--- src/rtl/execute_stage_pkg.sv ---
// Shared definitions for the execute stage and its neighbours.
// Holds ALU opcodes, field widths and memory-control bit positions.
package execute_stage_pkg;

    localparam int DATA_W = 32;
    localparam int REG_W  = 5;
    localparam int WB_W   = 2;
    localparam int MEM_W  = 2;

    // memAccessControl bit positions, shared with the memory-access stage
    localparam int MEM_READ_BIT  = 1;
    localparam int MEM_WRITE_BIT = 0;

    localparam int CNT_W = 6;

    typedef enum logic [3:0] {
        ALU_ADD  = 4'd0,
        ALU_SUB  = 4'd1,
        ALU_AND  = 4'd2,
        ALU_OR   = 4'd3,
        ALU_XOR  = 4'd4,
        ALU_SLL  = 4'd5,
        ALU_SRL  = 4'd6,
        ALU_SRA  = 4'd7,
        ALU_SLT  = 4'd8,
        ALU_SLTU = 4'd9,
        ALU_MUL  = 4'd10
    } alu_op_t;

    typedef enum logic {
        MUL_IDLE = 1'b0,
        MUL_BUSY = 1'b1
    } mul_state_t;

endpackage

--- src/rtl/iterative_multiplier.sv ---
// Shift-add multiplier retiring MUL_BITS multiplier bits per edge.
// Ports: clk, reset, start, a, b in; busy, last, result (final sum) out.
module iterative_multiplier
    import execute_stage_pkg::*;
#(
    parameter int MUL_BITS = 1
) (
    input  logic              clk,
    input  logic              reset,
    input  logic              start,
    input  logic [DATA_W-1:0] a,
    input  logic [DATA_W-1:0] b,
    output logic              busy,
    output logic              last,
    output logic [DATA_W-1:0] result
);

    localparam int N = DATA_W / MUL_BITS;

    mul_state_t        state;
    mul_state_t        next_state;
    logic [CNT_W-1:0]  count;
    logic [DATA_W-1:0] mcand;
    logic [DATA_W-1:0] mplier;
    logic [DATA_W-1:0] acc;
    logic [DATA_W-1:0] partial;

    assign partial = mcand * DATA_W'(mplier[MUL_BITS-1:0]);

    // result is the accumulator including the step taken on this edge,
    // so the caller can capture the product on the final BUSY edge.
    assign result = acc + partial;

    always_comb begin
        next_state = state;
        busy       = 1'b0;
        last       = 1'b0;
        case (state)
            MUL_IDLE: begin
                if (start) next_state = MUL_BUSY;
            end
            MUL_BUSY: begin
                busy = 1'b1;
                last = (count == CNT_W'(1));
                if (last) next_state = MUL_IDLE;
            end
            default: next_state = MUL_IDLE;
        endcase
    end

    always_ff @(negedge clk or posedge reset) begin
        if (reset) begin
            state  <= MUL_IDLE;
            count  <= '0;
            mcand  <= '0;
            mplier <= '0;
            acc    <= '0;
        end else begin
            state <= next_state;
            if (state == MUL_IDLE && start) begin
                mcand  <= a;
                mplier <= b;
                acc    <= '0;
                count  <= CNT_W'(N);
            end else if (state == MUL_BUSY) begin
                acc    <= result;
                mcand  <= mcand << MUL_BITS;
                mplier <= mplier >> MUL_BITS;
                count  <= count - CNT_W'(1);
            end
        end
    end

endmodule

--- src/rtl/execute_stage.sv ---
// Execute pipeline stage: ALU, iterative MUL and output pipeline register.
// Ports: decoded operands/controls in; stall and registered results out.
module execute_stage
    import execute_stage_pkg::*;
#(
    parameter int MUL_BITS = 1
) (
    input  logic              clk,
    input  logic              reset,
    input  logic              validIn,
    input  logic [WB_W-1:0]   writeBackControlIn,
    input  logic [MEM_W-1:0]  memAccessControlIn,
    input  logic [3:0]        aluOp,
    input  logic              aluSrc,
    input  logic [DATA_W-1:0] operandA,
    input  logic [DATA_W-1:0] operandB,
    input  logic [DATA_W-1:0] immediate,
    input  logic [REG_W-1:0]  rdIn,
    output logic              stall,
    output logic [WB_W-1:0]   writeBackControlOut,
    output logic [MEM_W-1:0]  memAccessControlOut,
    output logic [DATA_W-1:0] resultOut,
    output logic [DATA_W-1:0] writeDataOut,
    output logic [REG_W-1:0]  rdOut
);

    logic [DATA_W-1:0] src_b;
    logic [DATA_W-1:0] alu_result;
    logic [DATA_W-1:0] mul_result;
    logic              mul_req;
    logic              mul_start;
    logic              mul_busy;
    logic              mul_last;

    assign src_b     = aluSrc ? immediate : operandB;
    assign mul_req   = validIn && (aluOp == ALU_MUL);
    assign mul_start = mul_req && !mul_busy;

    // While busy the held inputs are ignored; only the step count matters.
    assign stall = mul_busy ? !mul_last : mul_req;

    iterative_multiplier #(
        .MUL_BITS(MUL_BITS)
    ) u_mul (
        .clk   (clk),
        .reset (reset),
        .start (mul_start),
        .a     (operandA),
        .b     (src_b),
        .busy  (mul_busy),
        .last  (mul_last),
        .result(mul_result)
    );

    always_comb begin
        alu_result = '0;
        case (aluOp)
            ALU_ADD:  alu_result = operandA + src_b;
            ALU_SUB:  alu_result = operandA - src_b;
            ALU_AND:  alu_result = operandA & src_b;
            ALU_OR:   alu_result = operandA | src_b;
            ALU_XOR:  alu_result = operandA ^ src_b;
            ALU_SLL:  alu_result = operandA << src_b[4:0];
            ALU_SRL:  alu_result = operandA >> src_b[4:0];
            ALU_SRA:  alu_result = $signed(operandA) >>> src_b[4:0];
            ALU_SLT:  alu_result = DATA_W'($signed(operandA) < $signed(src_b));
            ALU_SLTU: alu_result = DATA_W'(operandA < src_b);
            default:  alu_result = '0;
        endcase
    end

    always_ff @(negedge clk or posedge reset) begin
        if (reset) begin
            writeBackControlOut <= '0;
            memAccessControlOut <= '0;
            resultOut           <= '0;
            writeDataOut        <= '0;
            rdOut               <= '0;
        end else if (mul_last) begin
            // Upstream still holds the MUL instruction on this edge.
            writeBackControlOut <= writeBackControlIn;
            memAccessControlOut <= memAccessControlIn;
            resultOut           <= mul_result;
            writeDataOut        <= operandB;
            rdOut               <= rdIn;
        end else if (mul_busy || !validIn || aluOp == ALU_MUL) begin
            writeBackControlOut <= '0;
            memAccessControlOut <= '0;
            resultOut           <= '0;
            writeDataOut        <= '0;
            rdOut               <= '0;
        end else begin
            writeBackControlOut <= writeBackControlIn;
            memAccessControlOut <= memAccessControlIn;
            resultOut           <= alu_result;
            writeDataOut        <= operandB;
            rdOut               <= rdIn;
        end
    end

endmodule

--- config.mk ---
export PLATFORM = asap7
export DESIGN_NAME = execute_stage
export DESIGN_NICKNAME = d
export VERILOG_FILES = /design/src/rtl/execute_stage_pkg.sv /design/src/rtl/iterative_multiplier.sv /design/src/rtl/execute_stage.sv
export SDC_FILE = /design/constraint.sdc
export NUM_CORES = 1
export LEC_CHECK = 0
export CAP_MARGIN = 20
export CORE_ASPECT_RATIO = 0.7
export CORE_UTILIZATION = 50
export CORNER = BC
export CTS_BUF_LIST = BUFx4_ASAP7_75t_R BUFx8_ASAP7_75t_R BUFx16f_ASAP7_75t_R
export DETAILED_ROUTE_END_ITERATION = 10
export DONT_BUFFER_PORTS = 1
export GPL_TIMING_DRIVEN = 0
export PLACE_DENSITY_LB_ADDON = 0.08
export SKIP_CTS_REPAIR_TIMING = 1
export SLEW_MARGIN = 25
export SYNTH_ARGS = -nofsm -noshare
export SYNTH_HDL_FRONTEND = slang
export SYNTH_SLANG_ARGS = --single-unit
--- constraint.sdc ---
# times in ps, capacitances in fF
create_clock -name clk -period 680 [get_ports clk]
set_input_delay 102 -clock clk [delete_from_list [all_inputs] [get_ports clk]]
set_output_delay 102 -clock clk [all_outputs]
set_load 2 [all_outputs]
==> out/results.env, run 1 <==
FINAL_NET_COUNT=3088
YS_FF_LATCH=176
MAXIMUM_VDD_IR_DROP_V=0.00318
CTS_BUFFERS=17
GRT.TOTAL_USAGE_PCT=19.3
CTS_ROOT_BUFFER='BUFx8'
POSTROUTEANTENNANETS=0
WORST-SLEW-PIN-TRANSITION_PS=187
INITIAL_UTILIZATION_PCT=50.5
POST-ROUTE-WORST-SETUP-SLACK_PS=-93.7
STATUS='finished, violations left'
FINAL_UTIL_PCT=57.0
DRT-WIRELENGTH-PER-CELL_UM=3.73
CLKTRANSATPATHREGS_PS=8
M3ROUTEDLENGTH_UM=4720
ROUTABILITYCONGESTION=0.756
GLOBALROUTE.TOTALOVERFLOW=0
WORST-ENDPOINT-REQUIRED_PS=399
GRT_START_MAX_NET_PINS=62
YOSYS_MOST_USED_DFF='DFFASRHQNx1'
SETUP.WORST_PATH.START_CLASS='primary input'
TIMING.CLOCK.SKEW_PS=8.25
DETAIL_ROUTE.VIAS_PER_CELL=9.50
P_SEQ_SHARE_PCT=22.2
POST-DP-HPWL_UM=9420
TIMING.CRITICAL_PATH.FANOUT_MAX=6
DRT_DRC_VIOLATIONS_LEFT=0
LARGEST_AREA_CONTRIBUTOR_IN_THE_NETLIST='DFFASRHQNx1'
SYNTHTOLAYOUTAREAGROWTH_PCT=13.0
TOP_LEVEL_PORTS=187
VIOLATIONS='setup timing'
PLACEMENT_ROWS=76
VIA_COUNT_OF_THE_FIRST_GLOBAL_ROUTING_PASS=25200
SYN-INSTANCE-COUNT=2537
ROUTED-WL-M4_UM=2630
IO_BUFFER_COUNT=0
YS_ASYNC_SR_FRACTION_PCT=100
NUMPLACEDINSTANCES=2906
SYNTH.YOSYS.WARNINGS=1
HOLD_VIOLATIONS=0
GRT_SETUP_UNREPAIRED='true'
M2_LENGTH_UM=3700
POST_SYNTH_MAIN_AREA_CONTRIBUTORS='DFFASRHQNx1 22%, AO21x1 9.8%, AND2x2 8.2%'
SYNTH.CELL_AREA_UM2=306
CLOCK_LATENCY_PS=76
REG2REG_SETUP_SLACK_PS=184
CRITPATHCAPTURETYPE='register'
CLKSINKCOUNT=176
SYN_AVG_CELL_AREA_UM2=0.121
SEQ_AREA_FRAC_SYNTH_PCT=21.8
TIMING.MAX_SLEW.REL_SLACK_PCT=41.5
DIE_H_UM=22.7
POWER.INTERNAL_uW=1460
CRITPATHKIND='in2reg'
LAYOUT-DRIVE-GT1-SHARE_PCT=40.2
SETUP_VIOLATIONS=23
FINAL_CELL_MIX='395 x INVx1, 327 x AO21x1, 287 x AND2x2'
TOTALPOWERFINAL_uW=2640
HOLDWS_PS=38.9
DRT_FIRST_PASS_ITERS=4
WORSTPATHARRIVAL_PS=493
FINAL_CELLS=3175
YOSYSUNIQUECELLTYPES=48
CLOCK_TREE_FROM_TRITONCTS='built'
DIE-AREA_UM2=716
COMBPWRFRAC_PCT=52.8
NETLIST.AREA_LEADER.SHARE_PCT=21.8
PWR_DENSITY_CELL_nW_PER_UM2=7650
WORSTREGTOREGCELLS=17
LEAKAGEPOWER_uW=0.205
GRT_PASS1_WL_UM=16300
HOLDPATHSTAGES=1
DETAILROUTE.VIA_COUNT=30100
CORE_AREA_UM2=606
LAYOUT_COMMONEST_CELL='INVx1'
SW_PWR_uW=1190
FINAL_ROUTED_WIRELENGTH_UM=11800
DRT_ITER0_MARKERS=923
POWER.SWITCHING_FRACTION_PCT=44.9
NUM_ANTENNA_CELLS=0
CTS.PATH.MAX_BUFFERS=2
CLOCKPOWERSHARE_PCT=25.0
HOLD_CLASS='reg2reg'
H_TREE_LEVEL_COUNT=4
MAXCAPVIOLCOUNT=0
PRE_CTS_SLACK_PS=-194
DIE-WIDTH_UM=31.6
SLEW_VIOLATIONS=0
[critical path: stages]
cell and delay (ps):
BUFx12f 12, BUFx12f 14, NAND2x2 11, OAI21x1 13, XNOR2x2 29, AND4x2 33
AND3x1 19, AO221x2 26, AO21x2 22, AOI221x1 23, MAJx2 26, MAJx2 21
FAx1 18, NOR2x1 11, AO32x1 23, AO221x1 21, AO221x1 27, AO32x1 28
[cell families after synthesis]
group,share of synthesized area (%)
compound gates,36.6
xor+xnor,7.97
fa+ha+maj,3.57
buf+inv,7.96
flops,21.8
other cells,0.0143
simple gates,22.1
[sequential cells by signal, summed over array words and instances (netlist names)]
name	count
rdOut	5
u_mul.mcand	32
writeDataOut	32
memAccessControlOut	2
u_mul.mplier	32
resultOut	32
u_mul.state	1
u_mul.acc	32
writeBackControlOut	2
u_mul.count	6
[final timing paths]
| kind | from | end |
|---|---|---|
| setup / recovery | aluSrc | resultOut[0] |
| hold / removal | u_mul.mplier[3] | u_mul.mplier[3] |
| setup reg to reg | u_mul.mplier[0] | resultOut[30] |
| hold reg to reg | u_mul.mplier[3] | u_mul.mplier[3] |
| max in group asynchronous | reset | u_mul.acc[3] |
| min in group asynchronous | reset | u_mul.acc[30] |
[power groups by stage]
stage | combinational [µW] | clock (µW) | sequential, µW
finish | 1400 | 660 | 587
global placement | 1330 | 77.6 | 589
floorplan | 1140 | 77.6 | 575
global route | 1430 | 701 | 595
detailed placement | 1340 | 77.6 | 589
CTS | 1340 | 662 | 586
[cell usage after synthesis, types with 6 or more instances]
cell	number
AO21x1	341
AND2x2	288
INVx1	221
BUFx2	190
DFFASRHQNx1	176
XNOR2x2	126
AO221x1	124
OA211x2	121
NOR2x1	113
OA21x2	99
AND3x1	79
NAND2x1	79
MAJx2	77
OR2x2	76
AO22x1	61
OAI21x1	51
OR3x1	48
AO32x1	35
AOI21x1	28
OR4x1	25
XOR2x2	25
OAI22x1	24
AO211x2	18
AO31x2	15
AND4x1	14
AO222x2	10
AOI211x1	9
NAND3x1	8
OA22x2	7
AND5x1	6
[metal layers]
metal  part of all wire, %  track usage, %  vias up
M3                      40            32.1     3741
M6                     1.3            1.19        2
M2                      31            42.2    15800
M1                       -               -     9804
M7                       0               0        -
M4                      22            14.2      694
M5                     5.3            6.83      105
[through the flow]
stage               cell area, µm²  setup TNS (ps)
floorplan                      315           -1459
global placement               321           -2969
detailed placement             322           -2983
CTS                            338            -862
global route                   346            -834
finish                         346            -848
[layout make-up]
cell class / count / area [µm²]
Tap cell: 191 / 5.57
Multi-Input combinational cell: 1942 / 216
Clock buffer: 20 / 6.27
Inverter: 221 / 9.81
Buffer: 193 / 16.7
Tie cell: 176 / 7.70
Sequential cell: 176 / 66.7
Timing Repair Buffer: 68 / 6.81
Fill cell: 3480 / 260
Clock inverter: 188 / 10.4
(Power assumes the default switching activity.)
==> run 2: changes to the inputs <==
--- a/config.mk
+++ b/config.mk
@@ -7,6 +7,7 @@
 export LEC_CHECK = 0
 export CAP_MARGIN = 20
 export CORE_ASPECT_RATIO = 0.7
+export CORE_MARGIN = 1
 export CORE_UTILIZATION = 50
 export CORNER = BC
 export CTS_BUF_LIST = BUFx4_ASAP7_75t_R BUFx8_ASAP7_75t_R BUFx16f_ASAP7_75t_R
@@ -14,6 +15,7 @@
 export DONT_BUFFER_PORTS = 1
 export GPL_TIMING_DRIVEN = 0
 export PLACE_DENSITY_LB_ADDON = 0.08
+export SETUP_SLACK_MARGIN = 40.0
 export SKIP_CTS_REPAIR_TIMING = 1
 export SLEW_MARGIN = 25
 export SYNTH_ARGS = -nofsm -noshare
==> run 2 against run 1 <==
Compared with the run above:
- the flow still finishes with violations (setup timing)
- first-iteration DRC count grew 11%
- non-clock buffer count grew 46
- critical path type unchanged
- register-to-register slack gained 9 ps
- clock skew grew 14 ps
- utilization grew 0.85 points
- count of clock-buffer cells in the layout is the same
==> out/results.env, run 2 (same netlist as run 1, synthesis figures left out) <==
NUMPLACEDINSTANCES=2905  # -0.034%
DRT_FIRST_PASS_ITERS=5  # +1
TIMING.CRITICAL_PATH.FANOUT_MAX=6  # unchanged
SYNTHTOLAYOUTAREAGROWTH_PCT=14.7
POST-DP-HPWL_UM=9450  # +0.24%
REG2REG_SETUP_SLACK_PS=193  # +9 ps
TOTALPOWERFINAL_uW=2670  # +1.0%
FILLCELLCOUNT=3478  # -0.057%
CLKTRANSATPATHREGS_PS=8  # about the same
DRT_ITER0_MARKERS=1026  # +11%
CLOCK_LATENCY_PS=86  # +10 ps
GRT.TOTAL_USAGE_PCT=19.2  # -0.11 points
WORSTREGTOREGCELLS=17  # unchanged
CTS_ROOT_BUFFER='BUFx8'
FINAL_ROUTED_WIRELENGTH_UM=11900  # +0.87%
LEAKAGEPOWER_uW=0.210  # +2.2%
POST-ROUTE-WORST-SETUP-SLACK_PS=-93.2  # +0.510 ps
VIA_COUNT_OF_THE_FIRST_GLOBAL_ROUTING_PASS=25000  # -0.94%
PRE_CTS_SLACK_PS=-193  # +0.473 ps
ROUTABILITYCONGESTION=0.752  # -0.54%
CLKSINKCOUNT=176  # unchanged
COMBPWRFRAC_PCT=53.3  # +0.5 points
NUM_ANTENNA_CELLS=0  # unchanged
SLEW_VIOLATIONS=0  # unchanged
FINAL_NET_COUNT=3134  # +1.5%
CLOCK_TREE_FROM_TRITONCTS='built'
CLOCKPOWERSHARE_PCT=24.7  # -0.3 points
POSTROUTEANTENNANETS=0  # unchanged
WORST-ENDPOINT-REQUIRED_PS=400  # about the same
LAYOUT-DRIVE-GT1-SHARE_PCT=41.7  # +1.4 points
TIMING.MAX_SLEW.REL_SLACK_PCT=38.8  # -2.8 points
DRT-WIRELENGTH-PER-CELL_UM=3.71  # -0.51%
POWER.INTERNAL_uW=1480  # +1.4%
CRITPATHCAPTURETYPE='register'
WORST-SLEW-PIN-TRANSITION_PS=196  # +8.90 ps
LAYOUT_COMMONEST_CELL='INVx1'
MAXIMUM_VDD_IR_DROP_V=0.00325  # +2.2%
DIE_H_UM=22.7  # unchanged
HOLDWS_PS=39.2  # +0.292 ps
MAXCAPVIOLCOUNT=0  # unchanged
CORE_AREA_UM2=606  # unchanged
DIE-AREA_UM2=716  # unchanged
DETAILROUTE.VIA_COUNT=30700  # +1.9%
TIMING.CRITICAL_PATH.TO='resultOut[0]'
DIE-WIDTH_UM=31.6  # unchanged
STATUS='finished, violations left'
POWER.SWITCHING_FRACTION_PCT=44.8  # -0.20 points
CRITPATHKIND='in2reg'
GRT_PASS1_WL_UM=16100  # -0.82%
SETUP.WORST_PATH.START_CLASS='primary input'
TIMING.CLOCK.SKEW_PS=22.4  # +14.2 ps
POSTPLACECELLAREA_UM2=322  # about the same
SW_PWR_uW=1190  # +0.57%
P_SEQ_SHARE_PCT=22.0  # -0.2 points
WORST_SETUP_STARTPOINT='aluSrc'
TIMING.RR.END='resultOut[30]'
LAYOUT.CELL_AREA.NON_FILLER_UM2=351  # +1.5%
WORSTPATHARRIVAL_PS=493  # about the same
PWR_DENSITY_CELL_nW_PER_UM2=7610  # -0.47%
CTS.PATH.MAX_BUFFERS=2  # unchanged
CTS_BUFFERS=17  # unchanged
INITIAL_UTILIZATION_PCT=50.5  # unchanged
FINAL_CELL_MIX='393 x INVx1, 319 x AO21x1, 284 x AND2x2'
SETUP_VIOLATIONS=24  # +4.3%
TOP_LEVEL_PORTS=187  # unchanged
GRT_START_MAX_NET_PINS=65  # +4.8%
GRT_SETUP_UNREPAIRED='true'
PLACEMENT_ROWS=76  # unchanged
IO_BUFFER_COUNT=0  # unchanged
DETAIL_ROUTE.VIAS_PER_CELL=9.55  # +0.53%
H_TREE_LEVEL_COUNT=4  # unchanged
HOLD_CLASS='reg2reg'
VIOLATIONS='setup timing'
HOLD_VIOLATIONS=0  # unchanged
FINAL_CELLS=3219  # +1.4%
DRT_DRC_VIOLATIONS_LEFT=0  # unchanged
WORSTREG2REGSTART='u_mul.mplier[0]'
GLOBALROUTE.TOTALOVERFLOW=0  # unchanged
==> run 2: cell types whose count changed in the layout (fill, tap and decap cells not counted), moves of 4 or more <==
cell and change:
AO21x1 -8, AO21x2 +8, AO22x1 -5, AO22x2 +5
BUFx12f +4, BUFx3 +40
==> run 2: area by class of cell <==
cell class	count	area, µm²	share of cell area (%)
plain buffers	196	17.5	4.99
clock buffers	20	6.27	1.79
clock inverters	186	10.2	2.92
inverters	221	9.81	2.80
multi-input cells	1942	216	61.7
flip-flops and latches	176	66.7	19.0
well taps	191	5.57	1.59
tie cells	176	7.70	2.19
repair buffers	111	10.7	3.05
==> run 2: worst max-delay path, stage by stage <==
cell	delay, ps
BUFx12f	12
BUFx12f	14
NAND2x2	12
OAI21x1	13
XNOR2x2	29
AND4x2	32
AND3x1	19
AO221x2	26
AO21x2	22
AOI221x1	23
MAJx2	26
MAJx2	22
FAx1	19
NOR2x1	11
AO32x1	24
AO221x1	20
AO221x1	27
AO32x1	28
==> run 2: per-layer routing <==
metal | up-vias | wire length, µm | track usage, %
M7 | - | 10 | 0.126
M1 | 9894 | - | -
M4 | 774 | 2670 | 14.4
M3 | 3877 | 4780 | 31.8
M2 | 16100 | 3690 | 41.9
M6 | 4 | 120 | 0.999
M5 | 94 | 656 | 6.77
==> run 2: through the flow <==
step	utilization [%]	TNS, ps
finish	57.9	-817
global route	57.9	-805
CTS	55.8	-908
detailed placement	53.1	-3039
global placement	52.9	-2979
floorplan	-	-1459
==> run 2: power by group through the flow <==
| stage | logic (µW) | clock network, µW | registers, µW |
|---|---|---|---|
| 2_1_floorplan | 1140 | 77.6 | 575 |
| 3_3_place_gp | 1330 | 77.6 | 589 |
| 3_5_place_dp | 1340 | 77.6 | 588 |
| 4_1_cts | 1340 | 660 | 586 |
| 5_1_grt | 1450 | 701 | 594 |
| 6_report | 1420 | 661 | 587 |
==> run 2: worst min path at each step <==
stage                     from         endpoint  cells after the start
2_1_floorplan  u_mul.mplier[4]  u_mul.mplier[4]                      1
3_3_place_gp   u_mul.mplier[2]  u_mul.mplier[2]                      1
3_5_place_dp   u_mul.mplier[3]  u_mul.mplier[3]                      1
4_1_cts        u_mul.mplier[3]  u_mul.mplier[3]                      1
5_1_grt        u_mul.mplier[2]  u_mul.mplier[2]                      1
6_report       u_mul.mplier[2]  u_mul.mplier[2]                      1
==> run 3: changes to the inputs <==
--- a/config.mk
+++ b/config.mk
@@ -8,7 +8,7 @@
 export CAP_MARGIN = 20
 export CORE_ASPECT_RATIO = 0.7
 export CORE_MARGIN = 1
-export CORE_UTILIZATION = 50
+export CORE_UTILIZATION = 40
 export CORNER = BC
 export CTS_BUF_LIST = BUFx4_ASAP7_75t_R BUFx8_ASAP7_75t_R BUFx16f_ASAP7_75t_R
 export DETAILED_ROUTE_END_ITERATION = 10
==> run 3 against run 2 <==
Compared with the run above:
- the flow still finishes with violations (setup timing)
- total power is 0.88% lower
- sequential share of layout area is 0.069 points lower
- global-route usage down 2.6 points
- cell count rose by 0.87%
- utilization decreased by 11 points
- critical path depth unchanged
==> out/results.env, run 3 (same netlist as run 1, synthesis figures left out) <==
GRT_SETUP_UNREPAIRED='true'
CLKSINKCOUNT=176  # unchanged
CTS_BUFFERS=17  # unchanged
TIMING.CLOCK.SKEW_PS=12.2  # -10.2 ps
SLEW_VIOLATIONS=0  # unchanged
DETAILROUTE.VIA_COUNT=30400  # -1.2%
CRITPATHKIND='in2reg'
PRE_CTS_SLACK_PS=-195  # -1.71 ps
GRT_START_MAX_NET_PINS=64  # -1.5%
TOP_LEVEL_PORTS=187  # unchanged
LEAKAGEPOWER_uW=0.210  # +0.15%
VIA_COUNT_OF_THE_FIRST_GLOBAL_ROUTING_PASS=25100  # +0.29%
CRITPATHCAPTURETYPE='register'
TIMING.MAX_SLEW.REL_SLACK_PCT=42.9  # +4.2 points
CLOCK_TREE_FROM_TRITONCTS='built'
DIE_H_UM=25.1  # +11%
DRT_ITER0_MARKERS=880  # -14%
VIOLATIONS='setup timing'
GRT_PASS1_WL_UM=17000  # +5.2%
FINAL_CELL_MIX='393 x INVx1, 315 x AO21x1, 286 x AND2x2'
HOLDWS_PS=38.8  # -0.466 ps
FINAL_ROUTED_WIRELENGTH_UM=12700  # +6.2%
POSTROUTEANTENNANETS=0  # unchanged
LAYOUT-DRIVE-GT1-SHARE_PCT=42.0  # +0.35 points
CORE_AREA_UM2=757  # +25%
HOLD_VIOLATIONS=0  # unchanged
DRT_FIRST_PASS_ITERS=5  # unchanged
POST-ROUTE-WORST-SETUP-SLACK_PS=-91.8  # +1.36 ps
PWR_DENSITY_CELL_nW_PER_UM2=7520  # -1.2%
PLACEMENT_ROWS=85  # +12%
LAYOUT_COMMONEST_CELL='INVx1'
M3ROUTEDLENGTH_UM=5030  # +5.2%
ROUTABILITYCONGESTION=0.756  # +0.57%
DIE-WIDTH_UM=35.1  # +11%
MAXCAPVIOLCOUNT=0  # unchanged
CTS_ROOT_BUFFER='BUFx8'
NUM_ANTENNA_CELLS=0  # unchanged
CLKTRANSATPATHREGS_PS=8  # about the same
DRT_DRC_VIOLATIONS_LEFT=0  # unchanged
DIE-AREA_UM2=881  # +23%
FINAL_NET_COUNT=3140  # +0.19%
WORST-SLEW-PIN-TRANSITION_PS=183  # -13.4 ps
DETAIL_ROUTE.VIAS_PER_CELL=9.35  # -2.1%
STATUS='finished, violations left'
TIMING.CRITICAL_PATH.FANOUT_MAX=6  # unchanged
SETUP_VIOLATIONS=29  # +21%
DRT-WIRELENGTH-PER-CELL_UM=3.90  # +5.2%
H_TREE_LEVEL_COUNT=4  # unchanged
IO_BUFFER_COUNT=0  # unchanged
INITIAL_UTILIZATION_PCT=40.4  # -10 points
SETUP.WORST_PATH.START_CLASS='primary input'
POST-DP-HPWL_UM=10100  # +7.0%
CLOCK_LATENCY_PS=78  # -8 ps
CTS.PATH.MAX_BUFFERS=2  # unchanged
GRT.TOTAL_USAGE_PCT=16.5  # -2.6 points
GLOBALROUTE.TOTALOVERFLOW=0  # unchanged
M2_LENGTH_UM=4470  # +21%
ROUTED-WL-M4_UM=2480  # -7.1%
HOLD_CLASS='reg2reg'
WORSTPATHARRIVAL_PS=492  # about the same
SYNTHTOLAYOUTAREAGROWTH_PCT=15.1
MAXIMUM_VDD_IR_DROP_V=0.00254  # -22%
WORST-ENDPOINT-REQUIRED_PS=400  # about the same
[run 3: cell count changes in the layout (fill, tap and decap cells not counted), moves of 3 or more]
cell     before  now
BUFx16f      21   18
BUFx3       105  113
BUFx2       163  159
AO22x1       55   52
AO21x1      319  315
AO21x2       22   26
AO22x2        6    9
[run 3: cell type report]
class                      count  area [µm²]
fill                        4205         405
multi-input combinational   1942         216
sequential                   176        66.7
buffer                       196        17.8
timing repair buffer         117        11.4
clock inverter               189        10.9
inverter                     221        9.83
tie                          176        7.70
tap                          213        6.21
clock buffer                  17        5.31
[run 3: power breakdown]
part           switching, µW  internal [µW]  total (µW)
Combinational            770            663        1430
Clock                    324            303         627
Sequential               110            475         586
Total                   1200           1440        2650
[run 3: path summary, 6_finish.rpt]
kind,from,endpoint,slack (ps),depth (start not counted)
max in group asynchronous,reset,writeDataOut[0],154,3
min,u_mul.mplier[4],u_mul.mplier[4],39,1
max reg2reg,u_mul.mplier[0],resultOut[30],175,17
min reg2reg,u_mul.mplier[4],u_mul.mplier[4],39,1
max,aluSrc,resultOut[0],-92,18
min in group asynchronous,reset,resultOut[26],365,1
[run 3: stage by stage]
| stage | area, µm² | total power [µW] | setup TNS, ps | instances | util, % |
|---|---|---|---|---|---|
| 2_1_floorplan | 315 | 1790 | -1459 | 2712 | - |
| 3_3_place_gp | 322 | 2010 | -4077 | 2925 | 42.5 |
| 3_5_place_dp | 322 | 2020 | -3076 | 2927 | 42.6 |
| 4_1_cts | 338 | 2580 | -871 | 3132 | 44.7 |
| 5_1_grt | 352 | 2740 | -913 | 3247 | 46.5 |
| 6_report | 352 | 2650 | -927 | 3247 | 46.5 |
[run 3: per-layer routing]
| layer | GRT usage (%) | part of all wire, % | up-vias |
|---|---|---|---|
| M4 | 11.6 | 20 | 610 |
| M6 | 0.679 | 0.54 | 6 |
| M3 | 26.9 | 40 | 3386 |
| M5 | 5.42 | 4.8 | 51 |
| M2 | 38.0 | 35 | 16400 |
| M1 | - | - | 9906 |
| M7 | 0.0630 | 0.055 | - |
[run 3: critical path, cell delays in order]
cell      delay (ps)
BUFx12f           12
BUFx12f           15
NAND2x2           11
OAI21x1           13
XNOR2x2           28
AND4x2            32
AND3x1            19
AO221x2           27
AO21x2            22
AOI221x1          23
MAJx2             26
MAJx2             22
FAx1              19
NOR2x1            11
AO32x1            24
AO221x1           20
AO221x1           26
AO32x1            28
